## src/rtl/button_event_queue.sv

```systemverilog
// Turns debounced button levels into a FIFO of press/release events.
// Define BUTTON_EVENT_REPEAT_EN to build auto-repeat of the most recently pressed button.
module button_event_queue #(
  parameter int COUNT      = 8,
  parameter int IDX_BITS   = 3,
  parameter int DEPTH_LOG2 = 3,
  parameter int DELAY_BITS = 22,
  parameter int RATE_BITS  = 20
) (
  input  logic                  clk,
  input  logic                  reset,
  input  logic [COUNT-1:0]      in,
  output logic                  ev_valid,
  input  logic                  ev_ready,
  output logic                  ev_press,
  output logic                  ev_repeat,
  output logic [IDX_BITS-1:0]   ev_index,
  output logic [DEPTH_LOG2:0]   fifo_count
);

  localparam int DEPTH = 1 << DEPTH_LOG2;
  localparam int CW    = DEPTH_LOG2 + 1;

  typedef struct packed {
    logic                press;
    logic [IDX_BITS-1:0] idx;
  } ev_t;

  generate
    if (COUNT > (1 << IDX_BITS) || COUNT < 1 || DELAY_BITS < 1 || RATE_BITS < 1) begin : g_bad_params
      $error("button_event_queue: illegal parameter combination");
    end
  endgenerate

  logic [COUNT-1:0]      reported_q, reported_d;
  logic [COUNT-1:0]      diff, chg_mask;
  logic                  chg_any, chg_press, chg_push;
  logic [IDX_BITS-1:0]   chg_idx;
  logic                  full, pop, push, rpt_push;
  logic [IDX_BITS-1:0]   rpt_tgt;
  ev_t                   push_ev;
  ev_t [DEPTH-1:0]       mem_q, mem_d;
  logic [DEPTH_LOG2-1:0] wr_ptr_q, wr_ptr_d, rd_ptr_q, rd_ptr_d;
  logic [CW-1:0]         count_q, count_d;

  // Lowest-index changed button wins; the rest wait for later cycles.
  always_comb begin
    diff      = in ^ reported_q;
    chg_any   = |diff;
    chg_mask  = '0;
    chg_idx   = '0;
    chg_press = 1'b0;
    for (int i = COUNT - 1; i >= 0; i--) begin
      if (diff[i]) begin
        chg_mask    = '0;
        chg_mask[i] = 1'b1;
        chg_idx     = IDX_BITS'(i);
        chg_press   = in[i];
      end
    end
  end

  assign ev_valid   = (count_q != '0);
  assign fifo_count = count_q;
  assign full       = (count_q == CW'(DEPTH));
  assign pop        = ev_valid && ev_ready;
  assign chg_push   = chg_any && !full;
  assign push       = chg_push || rpt_push;

  // While full, reported holds, so pending changes coalesce into the final level.
  always_comb begin
    reported_d = reported_q;
    if (chg_push) reported_d = (reported_q & ~chg_mask) | (in & chg_mask);
  end

  always_comb begin
    push_ev = '0;
    if (chg_push) begin
      push_ev.press = chg_press;
      push_ev.idx   = chg_idx;
    end else begin
      push_ev.press = 1'b1;
      push_ev.idx   = rpt_tgt;
    end
  end

  always_comb begin
    mem_d    = mem_q;
    wr_ptr_d = wr_ptr_q;
    rd_ptr_d = rd_ptr_q;
    count_d  = count_q;
    if (push) begin
      mem_d[wr_ptr_q] = push_ev;
      wr_ptr_d        = wr_ptr_q + 1'b1;
    end
    if (pop) rd_ptr_d = rd_ptr_q + 1'b1;
    if (push && !pop)      count_d = count_q + 1'b1;
    else if (!push && pop) count_d = count_q - 1'b1;
  end

  always_ff @(posedge clk or posedge reset) begin
    if (reset) begin
      reported_q <= '0;
      mem_q      <= '0;
      wr_ptr_q   <= '0;
      rd_ptr_q   <= '0;
      count_q    <= '0;
    end else begin
      reported_q <= reported_d;
      mem_q      <= mem_d;
      wr_ptr_q   <= wr_ptr_d;
      rd_ptr_q   <= rd_ptr_d;
      count_q    <= count_d;
    end
  end

  assign ev_press = mem_q[rd_ptr_q].press;
  assign ev_index = mem_q[rd_ptr_q].idx;

`ifdef BUTTON_EVENT_REPEAT_EN
  localparam int TW = (DELAY_BITS > RATE_BITS) ? DELAY_BITS : RATE_BITS;

  typedef enum logic [1:0] {RPT_IDLE, RPT_DELAY, RPT_RATE, RPT_DUE} rpt_state_e;

  rpt_state_e          state_q, state_d;
  logic [TW-1:0]       timer_q, timer_d, timer_inc;
  logic [IDX_BITS-1:0] rpt_idx_q, rpt_idx_d;
  logic                rpt_held;
  logic [DEPTH-1:0]    rbit_q, rbit_d;

  assign rpt_held  = reported_q[rpt_idx_q];
  assign timer_inc = timer_q + 1'b1;
  assign rpt_tgt   = rpt_idx_q;

  always_ff @(posedge clk or posedge reset) begin
    if (reset) begin
      state_q   <= RPT_IDLE;
      timer_q   <= '0;
      rpt_idx_q <= '0;
    end else begin
      state_q   <= state_d;
      timer_q   <= timer_d;
      rpt_idx_q <= rpt_idx_d;
    end
  end

  // Timer lands on all-ones as DUE is entered, so the DUE cycle completes the period.
  always_comb begin
    state_d   = state_q;
    timer_d   = timer_q;
    rpt_idx_d = rpt_idx_q;
    if (chg_push && chg_press) begin
      rpt_idx_d = chg_idx;
      timer_d   = '0;
      state_d   = RPT_DELAY;
    end else if (!rpt_held) begin
      timer_d = '0;
      state_d = RPT_IDLE;
    end else begin
      case (state_q)
        RPT_DELAY: begin
          timer_d = timer_inc;
          if (&timer_inc[DELAY_BITS-1:0]) state_d = RPT_DUE;
        end
        RPT_RATE: begin
          timer_d = timer_inc;
          if (&timer_inc[RATE_BITS-1:0]) state_d = RPT_DUE;
        end
        RPT_DUE: begin
          if (rpt_push) begin
            timer_d = '0;
            state_d = RPT_RATE;
          end
        end
        default: ;
      endcase
    end
  end

  always_comb begin
    rpt_push = (state_q == RPT_DUE) && !chg_any && !full && rpt_held;
  end

  always_comb begin
    rbit_d = rbit_q;
    if (push) rbit_d[wr_ptr_q] = !chg_push;
  end

  always_ff @(posedge clk or posedge reset) begin
    if (reset) rbit_q <= '0;
    else       rbit_q <= rbit_d;
  end

  assign ev_repeat = rbit_q[rd_ptr_q];
`else
  assign rpt_push  = 1'b0;
  assign rpt_tgt   = '0;
  assign ev_repeat = 1'b0;
`endif

endmodule

```

## config.mk

```make
export PLATFORM = asap7
export DESIGN_NAME = button_event_queue
export DESIGN_NICKNAME = d
export VERILOG_FILES = /design/src/rtl/button_event_queue.sv
export SDC_FILE = /design/constraint.sdc
export NUM_CORES = 1
export LEC_CHECK = 0
export ABC_AREA = 1
export BUFFER_PORTS_ARGS = -buffer_cell BUFx2_ASAP7_75t_R
export CAP_MARGIN = 20
export CORE_MARGIN = 3
export CORE_UTILIZATION = 48
export CORNER = BC
export DETAILED_ROUTE_END_ITERATION = 16
export PLACE_DENSITY_LB_ADDON = 0.1
export SLEW_MARGIN = 20
export SYNTH_ARGS = -nofsm -noshare
export SYNTH_HDL_FRONTEND = slang
export SYNTH_SLANG_ARGS = --single-unit
```

## constraint.sdc

```tcl
# times in ps, capacitances in fF
create_clock -name clk -period 674 [get_ports clk]
set_input_delay 33.7 -clock clk [delete_from_list [all_inputs] [get_ports clk]]
set_output_delay 33.7 -clock clk [all_outputs]
set_load 2 [all_outputs]
```

==> flow_summary.json, run 1 <==
{
  "slew_headroom": 0.458,
  "cts_tree": "built",
  "drt-initial-drc-count": 90,
  "gp_congestion": 0.534,
  "min_from": "in[0]",
  "die-area_um2": 259,
  "synth-async-reset-ratio": 1.00,
  "fmax_ghz": 3.13,
  "clkPwrFrac": 0.086,
  "cp-end-kind": "register",
  "synthTopCellsByArea": "DFFASRHQNx1 (39%), AO21x1 (10%), NAND2x1 (9.9%)",
  "crit_required_ps": 704,
  "grt_pass1_vias": 3001,
  "r2r_start": "reported_q[5]$_DFFE_PP0P_",
  "grt_pass1_wl_mm": 1.49,
  "initial_utilization": 0.500,
  "grt-ovfl-total": 0,
  "track_usage": 0.0429,
  "swShare": 0.464,
  "postCtsSetupBuffers": 0,
  "hold_viol": 0,
  "wire_per_inst_um": 1.82,
  "port_buffers": 19,
  "clock_latency_ps": 44,
  "die_h_um": 16.1,
  "syn2layout_area_growth_pct": 11.1,
  "avgSynthCellArea_um2": 0.136,
  "p_switching_uw": 341,
  "yosysUniqueCellTypes": 32,
  "setup_tns_ps": 0,
  "power_uw": 735,
  "drive_above_1_share": 0.180,
  "cts_root_buffer": "BUFx2",
  "path_class": "register to register",
  "ant_nets": 0,
  "critPathLaunchType": "register",
  "skew_ps": 4.86,
  "clk_path_buf_depth": 2,
  "p_leak_uw": 0.0260,
  "drcViolationCount": 0,
  "synth_top_area_cell": "DFFASRHQNx1",
  "p_int_uw": 394,
  "nFillCells": 559,
  "via_per_inst": 6.30,
  "powerDensity_nw_per_um2": 13600,
  "synthTopCellsByCount": "AO21x1 (58), NAND2x1 (55), DFFASRHQNx1 (50)",
  "cts_buffers": 5,
  "holdWs_ps": 7.60,
  "io_pins": 21,
  "coreArea_um2": 97.6,
  "tightest_slew_ps": 173,
  "cts_max_level": 2,
  "routed_wl_um": 901,
  "rsz0062_at_grt": "no",
  "dp_hpwl_um": 678,
  "grt_max_degree": 51,
  "rows": 36,
  "ctsHoldBuffers": 0,
  "min_period_over_period": 0.474,
  "power_frac_seq": 0.338,
  "worstPathArrival_ps": 350,
  "period_needed_ps": 320,
  "synth_comb_area_leader": "compound AO/OA/AOI/OAI gates",
  "synth_top_area_frac": 0.389,
  "ys_seq_area_frac": 0.389,
  "synth_flop_cell": "DFFASRHQNx1",
  "ir_drop_mv": 3.33,
  "synthSimpleGateAreaFrac": 0.223,
  "yosysWarnings": 1,
  "final_nets": 434,
  "drt-pass1-iter-count": 2,
  "die_width_um": 16.1,
  "finalMaxSlewViolations": 0,
  "cp_max_fo": 13,
  "antenna_cells": 0,
  "clkSinkCount": 50,
  "vias": 3118,
  "synthesis.area_um2": 48.8,
  "synth_seq_cells": 50,
  "synth_compound_area_frac": 0.250,
  "path_clk_slew_ps": 35,
  "synthAdderAreaFrac": 0.00419,
  "yosysMostFrequentCell": "AO21x1",
  "p_comb_frac": 0.576,
  "holdCritPathClass": "input port to register",
  "outcome": "finished clean",
  "cap_violations": 0,
  "cp-startpoint": "reported_q[5]$_DFFE_PP0P_",
  "synthXorXnorAreaFrac": 0.0732,
  "ctsResizeCount": 0,
  "syn_inst": 358,
  "setup_viol": 0
}
==> state kept, by name, indices dropped and copies added, names as in the netlist <==
signal / flops
fifo_count: 4
wr_ptr_q: 3
reported_q: 8
mem_q: 32
rd_ptr_q: 3
==> critical path, stage by stage, from the launching register on <==
cell and delay, ps:
DFFASRHQNx1 66, XOR2x2 34, NAND2x1 10, NOR2x1 13, AOI21x1 37, NAND2x1 38
INVx1 15, FAx1 33, INVx1 21, NAND3x1 17, AOI21x1 11, NOR2x1 8
==> cell type report <==
cell class,instances,area [µm²],area share
Tap cell,72,2.10,0.0388
Tie cell,51,2.23,0.0412
Inverter,39,1.74,0.0320
Multi-Input combinational cell,255,26.9,0.496
Timing Repair Buffer,20,1.47,0.0272
Clock buffer,7,0.714,0.0132
Sequential cell,50,19.0,0.350
Clock inverter,1,0.102,0.00188
==> stage by stage <==
| step | instances | instance area (µm²) | worst slack, ps | util |
|---|---|---|---|---|
| final | 495 | 54.2 | 354 | 0.555 |
| after global routing | 495 | 54.2 | 337 | 0.555 |
| after CTS | 495 | 54.2 | 352 | 0.555 |
| after detailed placement | 487 | 53.3 | 358 | 0.546 |
| after global placement | 487 | 53.3 | 364 | 0.546 |
| after floorplan | 407 | 50.9 | 389 | - |
==> path summary, 6_finish.rpt <==
check	end	slack (ps)	depth (start not counted)
setup reg to reg	fifo_count[2]$_DFFE_PP0P_	354	11
hold reg to reg	mem_q[22]$_DFFE_PP0P_	46	2
setup / recovery	fifo_count[2]$_DFFE_PP0P_	354	11
min in group asynchronous	mem_q[2]$_DFFE_PP0P_	17	3
hold / removal	reported_q[0]$_DFFE_PP0P_	8	2
max in group asynchronous	reported_q[5]$_DFFE_PP0P_	624	3
==> layout by cell type, fill, tap and decap left out, types with 3 or more instances in the layout <==
| cell | count |
|---|---|
| OAI21x1 | 19 |
| XNOR2x2 | 5 |
| OA21x2 | 8 |
| NAND2x1 | 55 |
| TIEHIx1 | 50 |
| AND3x1 | 8 |
| NOR2x1 | 30 |
| XNOR2x1 | 3 |
| DFFASRHQNx1 | 50 |
| XOR2x2 | 14 |
| NOR2x2 | 8 |
| AOI21x1 | 26 |
| INVx1 | 37 |
| BUFx2 | 24 |
| AO21x1 | 58 |
==> power by group through the flow <==
stage / clock (µW) / sequential, µW / combinational (µW)
finish: 63.3 / 248 / 423
global placement: 0 / 251 / 423
global route: 67.2 / 253 / 447
floorplan: 0 / 228 / 400
detailed placement: 0 / 252 / 426
CTS: 64.6 / 249 / 427
==> metal layers <==
| metal | track usage | wire length [µm] | vias to the layer above |
|---|---|---|---|
| M7 | 0 | 0 | - |
| M6 | 0 | 0 | 0 |
| M5 | 0.00941 | 18 | 0 |
| M4 | 0.0172 | 76 | 13 |
| M3 | 0.0830 | 435 | 105 |
| M2 | 0.0981 | 370 | 1769 |
| M1 | - | - | 1231 |
==> kinds of logic after synthesis <==
| group | Yosys count |
|---|---|
| fa+ha+maj | 1 |
| simple gates | 113 |
| other cells | 2 |
| flops | 50 |
| buf+inv | 51 |
| xor+xnor | 22 |
| compound gates | 119 |
Note: power is estimated with default switching activity, not from simulation.
==> inputs of run 2 (changes only) <==
==> constraint.sdc (replaced) <==
# times in ps, capacitances in fF
create_clock -name clk -period 260 [get_ports clk]
set_input_delay 13 -clock clk [delete_from_list [all_inputs] [get_ports clk]]
set_output_delay 13 -clock clk [all_outputs]
set_load 2 [all_outputs]
==> flow_summary.json, run 2 (synthesized netlist as in run 1, its figures left out) <==
{
  "outcome": "finished clean",
  "wl_m3_um": 447,
  "power_uw": 1930,
  "worstPathArrival_ps": 232,
  "die-area_um2": 259,
  "skew_ps": 6.20,
  "grt_pass1_wl_mm": 1.50,
  "multi_input_area_um2": 27.0,
  "path_class": "register to output pin",
  "clk_path_buf_depth": 2,
  "nFillCells": 566,
  "min_period_over_period": 0.944,
  "clkSinkCount": 50,
  "gp_congestion": 0.554,
  "r2r_start": "reported_q[4]$_DFFE_PP0P_",
  "dp_cells": 503,
  "rows": 36,
  "stdcell_count": 522,
  "finalMaxSlewViolations": 0,
  "drive_above_1_share": 0.236,
  "holdCritPathClass": "input port to register",
  "grt_pass1_vias": 3109,
  "ant_nets": 0,
  "largest-register": "mem_q",
  "layout_commonest_cell": "AO21x1",
  "cts_root_buffer": "BUFx2",
  "cp-startpoint": "rd_ptr_q[1]$_DFFE_PP0P_",
  "grt-ovfl-total": 0,
  "tightest_slew_ps": 121,
  "slew_headroom": 0.620,
  "largest_reg_flops": 32,
  "setup_tns_ps": 0,
  "io_pins": 21,
  "vias": 3312,
  "period_needed_ps": 245,
  "final_nets": 462,
  "holdWs_ps": 1.62,
  "wl_m2_um": 370,
  "die_h_um": 16.1,
  "cts_tree": "built",
  "crit_required_ps": 247,
  "clock_latency_ps": 44,
  "antenna_cells": 0,
  "critPathLaunchType": "register",
  "place_area_um2": 55.0,
  "p_leak_uw": 0.0277,
  "fmax_ghz": 4.08,
  "dp_hpwl_um": 706,
  "track_usage": 0.0428,
  "fin_area_um2": 56.4,
  "drt-pass1-iter-count": 2,
  "postCtsSetupBuffers": 0,
  "ir_drop_mv": 9.02,
  "drt-initial-drc-count": 35,
  "cts_max_level": 2,
  "cp-end-kind": "output pin",
  "rsz0062_at_grt": "no",
  "port_buffers": 19,
  "ff_latch_area_um2": 19.0,
  "routed_wl_um": 913,
  "via_per_inst": 6.34,
  "cap_violations": 0,
  "syn2layout_area_growth_pct": 15.6,
  "cts_buffers": 5,
  "layout_common_cells": "AO21x1 (58), NAND2x1 (53), DFFASRHQNx1 (50), TIEHIx1 (50), BUFx2 (37)",
  "cp_max_fo": 10,
  "path_clk_slew_ps": 34,
  "wire_per_inst_um": 1.75,
  "coreArea_um2": 97.6,
  "hold_viol": 0,
  "initial_utilization": 0.500,
  "min_from": "in[2]",
  "setup_viol": 0,
  "m4_length_um": 75,
  "die_width_um": 16.1,
  "grt_max_degree": 34,
  "powerDensity_nw_per_um2": 34200,
  "drcViolationCount": 0
}
## run 2: cell count changes in the layout (fill, tap and decap cells not counted), sizes merged
cell,delta
BUF,+27
## run 2: area by class of cell
class                   count  area share
clock inverters             1     0.00155
clock buffers               6     0.00776
repair buffers             48      0.0685
well taps                  72      0.0372
flip-flops and latches     50       0.336
tie cells                  51      0.0396
inverters                  39      0.0310
multi-input cells         255       0.478
## run 2: path summary, 6_finish.rpt
kind | end | slack (ps) | cells past startpoint
max | ev_index[0] | 15 | 6
min | reported_q[2]$_DFFE_PP0P_ | 2 | 3
max reg2reg | mem_q[28]$_DFFE_PP0P_ | 22 | 9
min reg2reg | mem_q[22]$_DFFE_PP0P_ | 46 | 2
max in group asynchronous | mem_q[8]$_DFFE_PP0P_ | 183 | 4
min in group asynchronous | mem_q[1]$_DFFE_PP0P_ | 3 | 3
## run 2: report_power, final
group	switching, µW	leakage [µW]	internal (µW)	total [µW]
sequential	106	0.00574	475	581
combinational	693	0.0217	528	1220
clock	93.4	0.000326	33.9	127
## run 2: timing repair
action / in CTS / in global routing
hold buffers: 10 / 2
hold endpoints to repair: 24 / 2
resized for setup: 0 / 0
## run 2: critical path, stage by stage, from the launching register on
cell and delay (ps):
DFFASRHQNx1 67, INVx1 39, AO21x1 24, AO21x1 18
AO21x1 17, NAND2x1 8, BUFx2 16
## run 2: per-layer routing
layer / GRT usage / share of wire / vias up
M1: - / - / 1285
M2: 0.0975 / 0.41 / 1907
M3: 0.0831 / 0.49 / 103
M4: 0.0173 / 0.082 / 17
M5: 0.00956 / 0.022 / 0
M6: 0 / 0 / 0
M7: 0 / 0 / -
## run 2: stage by stage
step | worst slack [ps] | utilization
5_1_grt | 5.22 | 0.578
6_report | 14.6 | 0.578
3_3_place_gp | 29.8 | 0.563
4_1_cts | 15.1 | 0.576
2_1_floorplan | -6.34 | -
3_5_place_dp | 29.3 | 0.563
==> inputs of run 3 (changes only) <==
==> constraint.sdc (replaced) <==
# times in ps, capacitances in fF
create_clock -name clk -period 310 [get_ports clk]
set_input_delay 15.5 -clock clk [delete_from_list [all_inputs] [get_ports clk]]
set_output_delay 15.5 -clock clk [all_outputs]
set_load 2 [all_outputs]
==> flow_summary.json, run 3 (synthesized netlist as in run 1, its figures left out) <==
{
  "cp-end-kind": "register",
  "wl_m3_um": 436,
  "cts_max_level": 2,
  "drt-initial-drc-count": 72,
  "outcome": "finished with violations",
  "powerDensity_nw_per_um2": 28700,
  "critPathMaxStageDelay_ps": 59,
  "rows": 36,
  "power_uw": 1580,
  "cp-startpoint": "fifo_count[1]$_DFFE_PP0P_",
  "crit_family": "simple AND/OR/NAND/NOR gates",
  "clock_latency_ps": 42,
  "clkSinkCount": 50,
  "nFillCells": 543,
  "r2r_start": "fifo_count[1]$_DFFE_PP0P_",
  "wire_per_inst_um": 1.77,
  "port_buffers": 19,
  "m4_length_um": 70,
  "hold_viol": 8,
  "grt_pass1_wl_mm": 1.47,
  "skew_ps": 4.44,
  "io_pins": 21,
  "swShare": 0.467,
  "path_clk_slew_ps": 34,
  "antenna_cells": 0,
  "dp_hpwl_um": 681,
  "setup_viol": 0,
  "cap_violations": 0,
  "grt_pass1_vias": 2942,
  "timing.rr.end": "fifo_count[2]$_DFFE_PP0P_",
  "drive_above_1_share": 0.210,
  "cts_tree": "built",
  "place_area_um2": 53.8,
  "slew_headroom": 0.598,
  "cp_max_fo": 6,
  "vias": 3157,
  "routed_wl_um": 902,
  "fin_area_um2": 55.2,
  "fmax_ghz": 3.54,
  "clk_path_buf_depth": 2,
  "critPathLaunchType": "register",
  "die_h_um": 16.1,
  "via_per_inst": 6.18,
  "violations": "hold timing",
  "p_int_uw": 845,
  "layout_common_cells": "AO21x1 (58), NAND2x1 (55), DFFASRHQNx1 (50), TIEHIx1 (50)",
  "gp_congestion": 0.544,
  "largest-register": "mem_q",
  "holdWs_ps": -3.59,
  "worstPathCellList": "AND3x1 -> NAND2x1 -> AND2x6 -> INVx1 -> NAND2x1 -> INVx1 -> FAx1 -> INVx1 -> NAND3x1 -> AOI21x1 -> NOR2x1",
  "worst_path_max_delay_cell": "DFFASRHQNx1",
  "min_period_over_period": 0.911,
  "drt-pass1-iter-count": 2,
  "post-route-util": 0.565,
  "setup_tns_ps": 0,
  "cts_root_buffer": "BUFx2",
  "grt_max_degree": 51,
  "p_comb_frac": 0.600,
  "initial_utilization": 0.500,
  "path_buf_inv": 3,
  "p_leak_uw": 0.0267,
  "syn2layout_area_growth_pct": 13.1,
  "wl_m2_um": 376,
  "rsz0062_at_grt": "no",
  "tightest_slew_ps": 129,
  "final_nets": 450,
  "ir_drop_mv": 7.52,
  "clkPwrFrac": 0.069,
  "ant_nets": 0,
  "crit_end": "fifo_count[2]$_DFFE_PP0P_",
  "crit_required_ps": 342,
  "cpMostUsedCell": "INVx1",
  "r2r_slack_ps": 27,
  "worst-path-stages": 11,
  "holdCritPathClass": "input port to asynchronous set/reset pin",
  "cts_buffers": 5,
  "track_usage": 0.0427,
  "worstPathArrival_ps": 315,
  "path_class": "register to register",
  "drcViolationCount": 0,
  "die-area_um2": 259,
  "finalMaxSlewViolations": 0,
  "layout_commonest_cell": "AO21x1",
  "p_switching_uw": 739,
  "die_width_um": 16.1,
  "largest_reg_flops": 32,
  "grt-ovfl-total": 0,
  "power_frac_seq": 0.331,
  "coreArea_um2": 97.6,
  "period_needed_ps": 283,
  "postCtsSetupBuffers": 0,
  "r2r.worst_path.cells": 11
}
[run 3: stage by stage]
stage	std cells	hold WS, ps	worst slack, ps
after floorplan	407	18.4	24.8
after global placement	492	38.2	41.1
after global routing	511	-6.93	12.6
after detailed placement	492	38.1	33.0
after CTS	508	1.31	29.3
final	511	-3.59	27.5
[run 3: what timing repair did]
action	CTS	global route
hold buffers	8	3
gates resized for setup	0	0
endpoints found under the hold margin	7	3
[run 3: worst min-delay path by stage]
| stage | start | to | slack [ps] | cells after the start |
|---|---|---|---|---|
| after floorplan | in[6] | reported_q[6]$_DFFE_PP0P_ | 18 | 1 |
| after global placement | in[0] | reported_q[0]$_DFFE_PP0P_ | 38 | 2 |
| after detailed placement | in[0] | reported_q[0]$_DFFE_PP0P_ | 38 | 2 |
| after CTS | in[7] | reported_q[7]$_DFFE_PP0P_ | 1 | 3 |
| after global routing | reset | mem_q[2]$_DFFE_PP0P_ | -7 | 3 |
| final | reset | mem_q[2]$_DFFE_PP0P_ | -4 | 3 |
[run 3: power by group through the flow]
stage                     Clock, µW  Sequential, µW  Combinational [µW]
after floorplan                   0             495                 870
after detailed placement          0             533                 953
after global routing            119             533                 999
after CTS                       114             524                 957
after global placement            0             530                 948
final                           110             524                 951
[run 3: routing by layer]
metal | share of wire | up-vias | global-route usage
M3 | 0.48 | 92 | 0.0822
M2 | 0.42 | 1793 | 0.0975
M4 | 0.078 | 10 | 0.0169
M6 | 0 | 0 | 0
M5 | 0.020 | 0 | 0.0108
M7 | 0 | - | 0
M1 | - | 1262 | -
[run 3: final cells by class]
| class | count | area (µm²) | area share |
|---|---|---|---|
| Clock inverter | 1 | 0.0729 | 0.00132 |
| Tap cell | 72 | 2.10 | 0.0381 |
| Multi-Input combinational cell | 255 | 26.9 | 0.487 |
| Timing Repair Buffer | 36 | 2.71 | 0.0492 |
| Clock buffer | 7 | 0.510 | 0.00925 |
| Tie cell | 51 | 2.23 | 0.0404 |
| Sequential cell | 50 | 19.0 | 0.344 |
| Inverter | 39 | 1.74 | 0.0314 |
[run 3: worst reg2reg max path: stages (launching register included)]
cell         delay, ps
DFFASRHQNx1         59
AND3x1              24
NAND2x1             17
AND2x6              24
INVx1               18
NAND2x1             27
INVx1               14
FAx1                33
INVx1               22
NAND3x1             17
AOI21x1              9
NOR2x1               8
